`config.mk`:
```
export PLATFORM = asap7
export DESIGN_NAME = control_v2_flat
export DESIGN_NICKNAME = d
export VERILOG_FILES = /design/src/rtl/control_v2_if.sv /design/src/rtl/control_v2.sv /design/src/flat_wrapper.sv
export SDC_FILE = /design/constraint.sdc
export NUM_CORES = 1
export LEC_CHECK = 0
export BUFFER_PORTS_ARGS = -buffer_cell BUFx4_ASAP7_75t_R
export CAP_MARGIN = 20
export CORE_MARGIN = 1
export CORE_UTILIZATION = 57
export CORNER = TC
export DETAILED_ROUTE_END_ITERATION = 7
export GPL_TIMING_DRIVEN = 0
export PLACE_DENSITY = 0.81
export SETUP_SLACK_MARGIN = 30.0
export SLEW_MARGIN = 20
export SYNTH_ARGS = -nofsm -noshare
export SYNTH_HDL_FRONTEND = slang
export SYNTH_SLANG_ARGS = --single-unit
```
`constraint.sdc`:
```
# times in ps, capacitances in fF
create_clock -name clk -period 370 [get_ports clk]
set_clock_uncertainty 15 [all_clocks]
set_input_delay 0 -clock clk [delete_from_list [all_inputs] [get_ports clk]]
set_output_delay 0 -clock clk [all_outputs]
set_load 1 [all_outputs]
```
`src/rtl/control_v2_if.sv`:
```
// Control-unit bus: decode-side instruction inputs and PC/regfile-side strobes.
//   master : drives instr_valid, contl, target, pc_ret, zero_flag, carry_flag, err_clr
//   slave  : drives jump1, ret1, push1, wen1, jump_addr, squashing, stk_ovf, stk_unf
interface control_v2_if #(
  parameter int unsigned ADDR_W = 8
);
  logic              instr_valid;
  logic [3:0]        contl;
  logic [ADDR_W-1:0] target;
  logic [ADDR_W-1:0] pc_ret;
  logic              zero_flag;
  logic              carry_flag;
  logic              err_clr;
  logic              jump1;
  logic              ret1;
  logic              push1;
  logic              wen1;
  logic [ADDR_W-1:0] jump_addr;
  logic              squashing;
  logic              stk_ovf;
  logic              stk_unf;

  modport master (
    output instr_valid, contl, target, pc_ret, zero_flag, carry_flag, err_clr,
    input  jump1, ret1, push1, wen1, jump_addr, squashing, stk_ovf, stk_unf
  );

  modport slave (
    input  instr_valid, contl, target, pc_ret, zero_flag, carry_flag, err_clr,
    output jump1, ret1, push1, wen1, jump_addr, squashing, stk_ovf, stk_unf
  );
endinterface

```
`src/rtl/control_v2.sv`:
```
// Second-generation pipeline control unit: decodes the 4-bit control field into
// registered jump/return/push/write strobes, evaluates zero/carry conditions,
// keeps a saturating return-address stack and squashes the branch shadow.
// Ports:
//   clk, rst_n : clock (rising edge), asynchronous active-low reset
//   bus        : control_v2_if.slave (instruction inputs, strobes, error flags)
module control_v2 #(
  parameter int unsigned ADDR_W       = 8,
  parameter int unsigned STACK_DEPTH  = 4,
  parameter int unsigned SQUASH_SLOTS = 1
) (
  input  logic         clk,
  input  logic         rst_n,
  control_v2_if.slave  bus
);

  localparam int unsigned PTR_W = $clog2(STACK_DEPTH) + 1;
  localparam int unsigned IDX_W = (STACK_DEPTH > 1) ? $clog2(STACK_DEPTH) : 1;
  localparam int unsigned CNT_W = (SQUASH_SLOTS > 0) ? $clog2(SQUASH_SLOTS + 1) : 1;

  typedef enum logic [2:0] {
    OP_NOP  = 3'd0,
    OP_RET  = 3'd1,
    OP_JMP  = 3'd2,
    OP_CALL = 3'd3,
    OP_JZ   = 3'd4,
    OP_JNZ  = 3'd5,
    OP_JC   = 3'd6,
    OP_JNC  = 3'd7
  } op_e;

  logic              r_jump1;
  logic              r_ret1;
  logic              r_push1;
  logic              r_wen1;
  logic [ADDR_W-1:0] r_jump_addr;
  logic              r_stk_ovf;
  logic              r_stk_unf;
  logic [PTR_W-1:0]  r_sp;
  logic [CNT_W-1:0]  r_cnt;
  logic [ADDR_W-1:0] r_stack [STACK_DEPTH];

  logic              w_jump;
  logic              w_ret;
  logic              w_push;
  logic              w_wen;
  logic [ADDR_W-1:0] w_addr;
  logic [PTR_W-1:0]  w_sp;
  logic [CNT_W-1:0]  w_cnt;
  logic              w_ovf_set;
  logic              w_unf_set;
  logic              w_empty;
  logic              w_full;
  logic [IDX_W-1:0]  w_wr_idx;
  logic [IDX_W-1:0]  w_rd_idx;
  logic [ADDR_W-1:0] w_top;

  assign w_empty  = (r_sp == '0);
  assign w_full   = (r_sp == PTR_W'(STACK_DEPTH));
  assign w_wr_idx = IDX_W'(r_sp);
  assign w_rd_idx = IDX_W'(r_sp - PTR_W'(1));
  assign w_top    = r_stack[w_rd_idx];

  // Next-state decode of the effective instruction
  always_comb begin
    w_jump    = 1'b0;
    w_ret     = 1'b0;
    w_push    = 1'b0;
    w_wen     = 1'b0;
    w_addr    = r_jump_addr;
    w_sp      = r_sp;
    w_cnt     = r_cnt;
    w_ovf_set = 1'b0;
    w_unf_set = 1'b0;

    if (bus.instr_valid && (r_cnt != '0)) begin
      // Branch shadow: drop the instruction, consume one slot
      w_cnt = r_cnt - CNT_W'(1);
    end else if (bus.instr_valid) begin
      if (bus.contl[3]) begin
        w_wen = 1'b1;
      end else begin
        unique case (op_e'(bus.contl[2:0]))
          OP_NOP: ;
          OP_RET: begin
            if (!w_empty) begin
              w_jump = 1'b1;
              w_ret  = 1'b1;
              w_addr = w_top;
              w_sp   = r_sp - PTR_W'(1);
            end else begin
              w_unf_set = 1'b1;
            end
          end
          OP_JMP: begin
            w_jump = 1'b1;
            w_addr = bus.target;
          end
          OP_CALL: begin
            w_jump = 1'b1;
            w_addr = bus.target;
            if (!w_full) begin
              w_push = 1'b1;
              w_sp   = r_sp + PTR_W'(1);
            end else begin
              w_ovf_set = 1'b1;
            end
          end
          OP_JZ: begin
            w_jump = bus.zero_flag;
            if (bus.zero_flag) w_addr = bus.target;
          end
          OP_JNZ: begin
            w_jump = !bus.zero_flag;
            if (!bus.zero_flag) w_addr = bus.target;
          end
          OP_JC: begin
            w_jump = bus.carry_flag;
            if (bus.carry_flag) w_addr = bus.target;
          end
          OP_JNC: begin
            w_jump = !bus.carry_flag;
            if (!bus.carry_flag) w_addr = bus.target;
          end
          default: ;
        endcase
      end
      if (w_jump) w_cnt = CNT_W'(SQUASH_SLOTS);
    end
  end

  // Registered strobes, pointer, squash counter and sticky flags
  always_ff @(posedge clk or negedge rst_n) begin
    if (!rst_n) begin
      r_jump1     <= 1'b0;
      r_ret1      <= 1'b0;
      r_push1     <= 1'b0;
      r_wen1      <= 1'b0;
      r_jump_addr <= '0;
      r_stk_ovf   <= 1'b0;
      r_stk_unf   <= 1'b0;
      r_sp        <= '0;
      r_cnt       <= '0;
    end else begin
      r_jump1     <= w_jump;
      r_ret1      <= w_ret;
      r_push1     <= w_push;
      r_wen1      <= w_wen;
      r_jump_addr <= w_addr;
      // A new error in the clearing cycle keeps the flag set
      r_stk_ovf   <= w_ovf_set | (r_stk_ovf & ~bus.err_clr);
      r_stk_unf   <= w_unf_set | (r_stk_unf & ~bus.err_clr);
      r_sp        <= w_sp;
      r_cnt       <= w_cnt;
    end
  end

  // Stack storage is deliberately left out of reset
  always_ff @(posedge clk) begin
    if (w_push) r_stack[w_wr_idx] <= bus.pc_ret;
  end

  assign bus.jump1     = r_jump1;
  assign bus.ret1      = r_ret1;
  assign bus.push1     = r_push1;
  assign bus.wen1      = r_wen1;
  assign bus.jump_addr = r_jump_addr;
  assign bus.squashing = (r_cnt != '0);
  assign bus.stk_ovf   = r_stk_ovf;
  assign bus.stk_unf   = r_stk_unf;

endmodule
```
`src/flat_wrapper.sv`:
```
// flat-port wrapper written by rule: the top's interface ports become plain ports
module control_v2_flat 
#(
  parameter int unsigned ADDR_W       = 8,
  parameter int unsigned STACK_DEPTH  = 4,
  parameter int unsigned SQUASH_SLOTS = 1
)
  (clk, rst_n, bus_instr_valid, bus_contl, bus_target, bus_pc_ret, bus_zero_flag, bus_carry_flag, bus_err_clr, bus_jump1, bus_ret1, bus_push1, bus_wen1, bus_jump_addr, bus_squashing, bus_stk_ovf, bus_stk_unf);
  control_v2_if #(.ADDR_W(ADDR_W)) bus_i ();
  input  logic clk;
  input  logic rst_n;
  input wire logic [$bits(bus_i.instr_valid)-1:0] bus_instr_valid;
  input wire logic [$bits(bus_i.contl)-1:0] bus_contl;
  input wire logic [$bits(bus_i.target)-1:0] bus_target;
  input wire logic [$bits(bus_i.pc_ret)-1:0] bus_pc_ret;
  input wire logic [$bits(bus_i.zero_flag)-1:0] bus_zero_flag;
  input wire logic [$bits(bus_i.carry_flag)-1:0] bus_carry_flag;
  input wire logic [$bits(bus_i.err_clr)-1:0] bus_err_clr;
  output wire logic [$bits(bus_i.jump1)-1:0] bus_jump1;
  output wire logic [$bits(bus_i.ret1)-1:0] bus_ret1;
  output wire logic [$bits(bus_i.push1)-1:0] bus_push1;
  output wire logic [$bits(bus_i.wen1)-1:0] bus_wen1;
  output wire logic [$bits(bus_i.jump_addr)-1:0] bus_jump_addr;
  output wire logic [$bits(bus_i.squashing)-1:0] bus_squashing;
  output wire logic [$bits(bus_i.stk_ovf)-1:0] bus_stk_ovf;
  output wire logic [$bits(bus_i.stk_unf)-1:0] bus_stk_unf;
  assign bus_i.instr_valid = bus_instr_valid;
  assign bus_i.contl = bus_contl;
  assign bus_i.target = bus_target;
  assign bus_i.pc_ret = bus_pc_ret;
  assign bus_i.zero_flag = bus_zero_flag;
  assign bus_i.carry_flag = bus_carry_flag;
  assign bus_i.err_clr = bus_err_clr;
  assign bus_jump1 = bus_i.jump1;
  assign bus_ret1 = bus_i.ret1;
  assign bus_push1 = bus_i.push1;
  assign bus_wen1 = bus_i.wen1;
  assign bus_jump_addr = bus_i.jump_addr;
  assign bus_squashing = bus_i.squashing;
  assign bus_stk_ovf = bus_i.stk_ovf;
  assign bus_stk_unf = bus_i.stk_unf;
  control_v2 #(.ADDR_W(ADDR_W), .STACK_DEPTH(STACK_DEPTH), .SQUASH_SLOTS(SQUASH_SLOTS)) u_core (.clk(clk), .rst_n(rst_n), .bus(bus_i));
endmodule
```
==> results of run 1 <==
[tightest hold or removal path, cell delays in order]
cell,delay [ps]
BUFx2,15
BUFx4,24
OR2x2,22
AO21x1,19
OA21x2,16
[state kept, by name, summed over array words and instances (netlist names)]
| name | cells |
|---|---|
| u_core.bus.wen1 | 1 |
| u_core.bus.jump1 | 1 |
| u_core.bus.push1 | 1 |
| u_core.bus.stk_unf | 1 |
| u_core.bus.squashing | 1 |
| u_core.bus.stk_ovf | 1 |
| u_core.r_stack | 32 |
| u_core.bus.ret1 | 1 |
| u_core.r_sp | 3 |
| u_core.bus.jump_addr | 8 |
[cell families after synthesis]
logic type | count (synthesis)
AND/OR/NAND/NOR | 90
AO/OA/AOI/OAI | 72
buffers and inverters | 57
flip-flops | 50
XOR/XNOR | 5
other | 1
[layout by cell type, fill, tap and decap left out]
cell         synthesis  routed
AND2x2               1       1
AND3x1               7       7
AND5x1               1       1
AO21x1              17      17
AO31x2               1       1
AO32x1               2       2
BUFx12f              3       3
BUFx2                9      89
BUFx24               0       1
BUFx3                0       1
BUFx4                0      38
BUFx6f               6       6
DFFASRHQNx1         18      18
DFFHQNx1            32      32
INVx1               36      36
INVx2                2       2
INVx4                1       1
NAND2x1             40      40
NAND2x2              1       1
NOR2x1              10      10
NOR2x2               1       1
NOR3x1               1       1
OA211x2             16      16
OA21x2              32      32
OAI21x1              4       4
OR2x2                8       8
OR3x1               15      15
OR4x1                3       3
OR5x1                2       2
TIEHIx1              1      18
XNOR2x2              5       5
[layout make-up]
type                            count  area share
Buffer                             18      0.0468
Tap cell                           58      0.0342
Sequential cell                    50       0.326
Multi-Input combinational cell    167       0.334
Tie cell                           18      0.0159
Inverter                           39      0.0359
Clock buffer                        8      0.0191
Timing Repair Buffer              112       0.188
[what timing repair did]
item	4_1_cts	5_1_grt
hold buffers	73	0
hold endpoints to repair	68	0
setup buffers	0	1
setup endpoints to repair	0	1
[power groups by stage]
stage | registers, mW | clock network (mW) | logic (mW)
floorplan | 0.270 | 0 | 0.196
global placement | 0.272 | 0 | 0.239
detailed placement | 0.273 | 0 | 0.241
CTS | 0.266 | 0.0960 | 0.265
global route | 0.269 | 0.101 | 0.280
finish | 0.265 | 0.0957 | 0.268
[through the flow]
stage,area [µm²],utilization,worst slack [ps],cells
after detailed placement,43.2,0.690,56.9,388
after global routing,49.5,0.791,39.6,470
after CTS,49.4,0.790,36.7,469
final,49.5,0.791,42.1,470
after floorplan,37.6,-,70.9,292
after global placement,43.2,0.690,59.7,388
[per-layer routing]
metal | vias to the layer above | wire, µm
M5 | 0 | 19
M1 | 1151 | -
M7 | - | 0
M3 | 130 | 374
M6 | 0 | 0
M4 | 24 | 61
M2 | 1510 | 270
[worst min-delay path by stage]
| stage | start | to | slack, ps | cells after the start |
|---|---|---|---|---|
| floorplan | rst_n | u_core.bus.jump1 | -36 | 0 |
| global placement | rst_n | u_core.r_sp[0] | -7 | 1 |
| detailed placement | rst_n | u_core.r_sp[0] | -6 | 1 |
| CTS | bus_target[5] | u_core.bus.jump_addr[5] | 0.8 | 5 |
| global route | bus_target[5] | u_core.bus.jump_addr[5] | 0.2 | 5 |
| finish | bus_target[5] | u_core.bus.jump_addr[5] | 2 | 5 |
==> flow_summary.ini, run 1 <==
[outcome]
outcome = completed

[clock_network]
cts_buffer_depth = 2
cts.sinks = 50
root_buffer = BUFx2
cts_resized = 0
clk_latency_ps = 57
htree_levels = 2
cts_tree = built
clk_pin_slew_ps = 41
cts-buffers-inserted = 5

[worst_setup_path]
worst_path_max_delay_cell = DFFASRHQNx1
crit_buf_inv = 4
endpoint = u_core.r_stack[3][5]
crit_path_end_kind = register
worstRegToRegCells = 9
r2r_setup_slack_ps = 42
max_stage_delay_ps = 77
crit_start = u_core.bus.squashing
critPathLaunchType = register
cp_max_fo = 10
path_delay_family = simple AND/OR/NAND/NOR gates
cp.required_ps = 402
crit_cells = 9
worstPathCellList = NAND2x2, OR5x1, BUFx6f, OR3x1, BUFx6f, BUFx12f, NAND2x1, OA21x2, BUFx2
crit_path_frequent_cell = BUFx6f
r2r_start = u_core.bus.squashing
r2r_end = u_core.r_stack[3][5]
crit_type = register to register
worstPathArrival_ps = 360

[synthesis]
yosys.area_share.simple = 0.222
yosysSeqAreaShare = 0.438
synth_top_cell_by_area = DFFHQNx1
synth.area.top_cells = DFFHQNx1, DFFASRHQNx1, NAND2x1, OA21x2, OA211x2
yosysWarnings = 1
synth.top_cells.by_count = NAND2x1, INVx1, DFFHQNx1, OA21x2, DFFASRHQNx1
ys.flop_type = DFFHQNx1
synth-compound-area-share = 0.205
synth.most_common_cell = NAND2x1
synthAdderAreaFrac = 0
ys_types = 28
syn_area_um2 = 36.8
synth_top_area_frac = 0.253
synth-seq-cells = 50
async_flop_share = 0.360
synth_comb_area_leader = simple AND/OR/NAND/NOR gates
synth_xor_area_frac = 0.0218
syn_avg_cell_area_um2 = 0.134
synthCells = 275

[floorplan]
core-area_um2 = 62.6
start_util = 0.589
fp.dieH_um = 10.0
pin_count = 41
die_x_um = 10.0
die-area_um2 = 101
rows = 29

[global_routing]
grt_overflow = 0
grt_busiest_layer = M3
use_m4 = 0.0269
grt_max_degree = 19
m2_usage = 0.190
m3_usage = 0.203
grt_usage = 0.0921
grt_pass1_wl_um = 1190
grt_pass1_vias = 2726

[power]
power.leakage_nw = 44.2
p_int_uw = 434
swShare = 0.311
comb_power_share = 0.426
total_power_uw = 629
clkPwrFrac = 0.152
power_frac_seq = 0.422
switching_power_uw = 196
p_per_area_nw_per_um2 = 12700
vdd_ir_drop_max_uv = 2850

[timing]
fin_crit_sh = 0.886
setup_tns_ps = 0
fmax_mhz = 3050
whs_ps = 1.81
slew_headroom = 0.751
hold_viol = 0
min_period_ps = 328
setup_violations = 0
rsz0062_at_grt = no
maxSlewViolCount = 0
worst_pin_slew_ps = 79.6

[cells_and_area]
fin_nets = 437
area_growth_pct = 34.4
final-seq-area_um2 = 16.2
fillers = 294
drive_above_1_share = 0.500
diodes = 0
multi_input_area_um2 = 16.5

[drt]
avgViaCountPerCell = 5.99
drtAntennaViolNets = 0
routed_wl_um = 725
vias = 2815
wl_per_cell_um = 1.54
drtPass1Iterations = 4
drc = 0
drtIter0Drc = 35

[placed_design]
numPortBuffers = 38
place_hpwl_um = 470
gp_congestion = 0.521

[run]
cap_violations = 0

[min_path]
hold_class = input pin to register
(Power assumes the default switching activity.)
==> run 2, diff against run 1 <==
Settings changed: BUFFER_PORTS_ARGS -buffer_cell BUFx4_ASAP7_75t_R to not set, CORE_UTILIZATION 57 to 60, DONT_BUFFER_PORTS set to 1, PLACE_DENSITY 0.81 to 0.78.
==> run 2 against run 1 <==
Net effect:
- first-iteration DRC count increased by 29%
- sequential power about the same
- final cell count increased by 0.43%
- largest cell class unchanged
- worst setup slack got worse by 4.3 ps
==> flow_summary.ini, run 2 (same netlist as run 1, synthesis figures left out) <==
[floorplan]
start_util = 0.627
die_x_um = 9.84
core-area_um2 = 58.8
pin_count = 41
rows = 28
fp.dieH_um = 9.84
die-area_um2 = 96.7

[cells_and_area]
fin_nets = 441
final_cell_mix = BUFx2, NAND2x1, INVx1, OA21x2, DFFHQNx1
diodes = 0
largest_reg_flops = 32
area_growth_pct = 31.0
largest_register = u_core.r_stack
final_core_util = 0.821
drive_above_1_share = 0.505
final_common_cell = BUFx2

[worst_setup_path]
crit_start = u_core.bus.squashing
crit_path_end_kind = register
worstPathCellList = NAND2x2, OR5x1, BUFx6f, OR3x1, BUFx6f, BUFx12f, NAND2x1, OA21x2, BUFx2
crit_type = register to register
r2r_end = u_core.r_stack[2][0]
critPathLaunchType = register
worst_path_max_delay_cell = DFFASRHQNx1
worstPathArrival_ps = 364
worstRegToRegCells = 9
max_stage_delay_ps = 82
crit_path_frequent_cell = BUFx6f
cp_max_fo = 10
endpoint = u_core.r_stack[2][0]
r2r_setup_slack_ps = 38
r2r_start = u_core.bus.squashing
cp.required_ps = 401

[timing]
hold_viol = 0
whs_ps = 3.72
fin_crit_sh = 0.898
setup_tns_ps = 0
fin_ws_ps = 37.8
rsz0062_at_grt = no
slew_headroom = 0.767
maxSlewViolCount = 0
setup_violations = 0
worst_pin_slew_ps = 74.7
fmax_mhz = 3010
min_period_ps = 332

[power]
power.leakage_nw = 42.2
vdd_ir_drop_max_uv = 3350
p_per_area_nw_per_um2 = 12200
total_power_uw = 591

[run]
cap_violations = 0

[drt]
drtPass1Iterations = 4
wl_m4_um = 76
wl_m2_um = 268
avgViaCountPerCell = 6.13
routed_wl_um = 736
wl_m3_um = 365
wl_per_cell_um = 1.56
drtAntennaViolNets = 0
drtIter0Drc = 45
vias = 2892
drc = 0

[clock_network]
clk_latency_ps = 58
htree_levels = 2
clk_pin_slew_ps = 39
root_buffer = BUFx2
cts-buffers-inserted = 5
cts.sinks = 50
cts_tree = built
cts_resized = 0
cts_buffer_depth = 2

[global_routing]
grt_pass1_wl_um = 1150
grt_max_degree = 19
grt_pass1_vias = 2673
grt_overflow = 0
grt_usage = 0.0903

[min_path]
hold_class = input pin to register

[placed_design]
numPortBuffers = 0
gp_congestion = 0.508
place_hpwl_um = 451
post-place-ws_ps = 58.3

[outcome]
outcome = completed
==> run 2: cell types whose count changed in the layout (fill, tap and decap cells not counted), sizes merged <==
| cell | delta |
|---|---|
| INV | +1 |
| BUF | +3 |
==> run 2: metal layers <==
layer	share of wire	vias to the layer above	track usage
M2	0.36	1525	0.198
M1	-	1159	-
M3	0.50	179	0.186
M6	0	0	0
M4	0.10	29	0.0262
M7	0	-	0
M5	0.035	0	0.0286
==> run 2: where the power goes <==
part | internal, mW | total, mW | switching [mW]
Clock | 0.0202 | 0.0686 | 0.0484
Combinational | 0.146 | 0.256 | 0.110
Sequential | 0.231 | 0.266 | 0.0350
==> run 2: worst min path at each step <==
stage,startpoint,to,slack [ps],depth (start not counted)
3_3_place_gp,rst_n,u_core.r_sp[0],-36,0
2_1_floorplan,rst_n,u_core.bus.jump1,-36,0
4_1_cts,bus_instr_valid,u_core.bus.squashing,-47,3
3_5_place_dp,rst_n,u_core.r_sp[0],-36,0
6_report,bus_contl[0],u_core.bus.stk_ovf,4,5
5_1_grt,bus_contl[0],u_core.bus.stk_ovf,2,5
==> run 2: critical path: cells and delay by family, from the launching register on <==
family          cells  cell delay, ps
flops               1              82
simple gates        4             113
compound gates      1              22
buf+inv             4              86
==> run 2: metrics by stage <==
step           cells  area (µm²)
3_5_place_dp     348        39.2
5_1_grt          472        48.3
2_1_floorplan    292        37.6
6_report         472        48.3
4_1_cts          459        47.3
3_3_place_gp     348        39.2
==> run 2: cell type report <==
class | count | area [µm²]
repair buffers | 116 | 8.47
fillers | 274 | 10.5
well taps | 56 | 1.63
multi-input cells | 167 | 16.5
flip-flops and latches | 50 | 16.2
plain buffers | 18 | 2.32
clock inverters | 1 | 0.0729
inverters | 39 | 1.78
tie cells | 18 | 0.787
clock buffers | 7 | 0.510
==> run 2: what timing repair did <==
action | CTS | global route
setup buffers | 0 | 1
setup endpoints to repair | 0 | 1
hold buffers | 103 | 12
endpoints found under the hold margin | 68 | 7
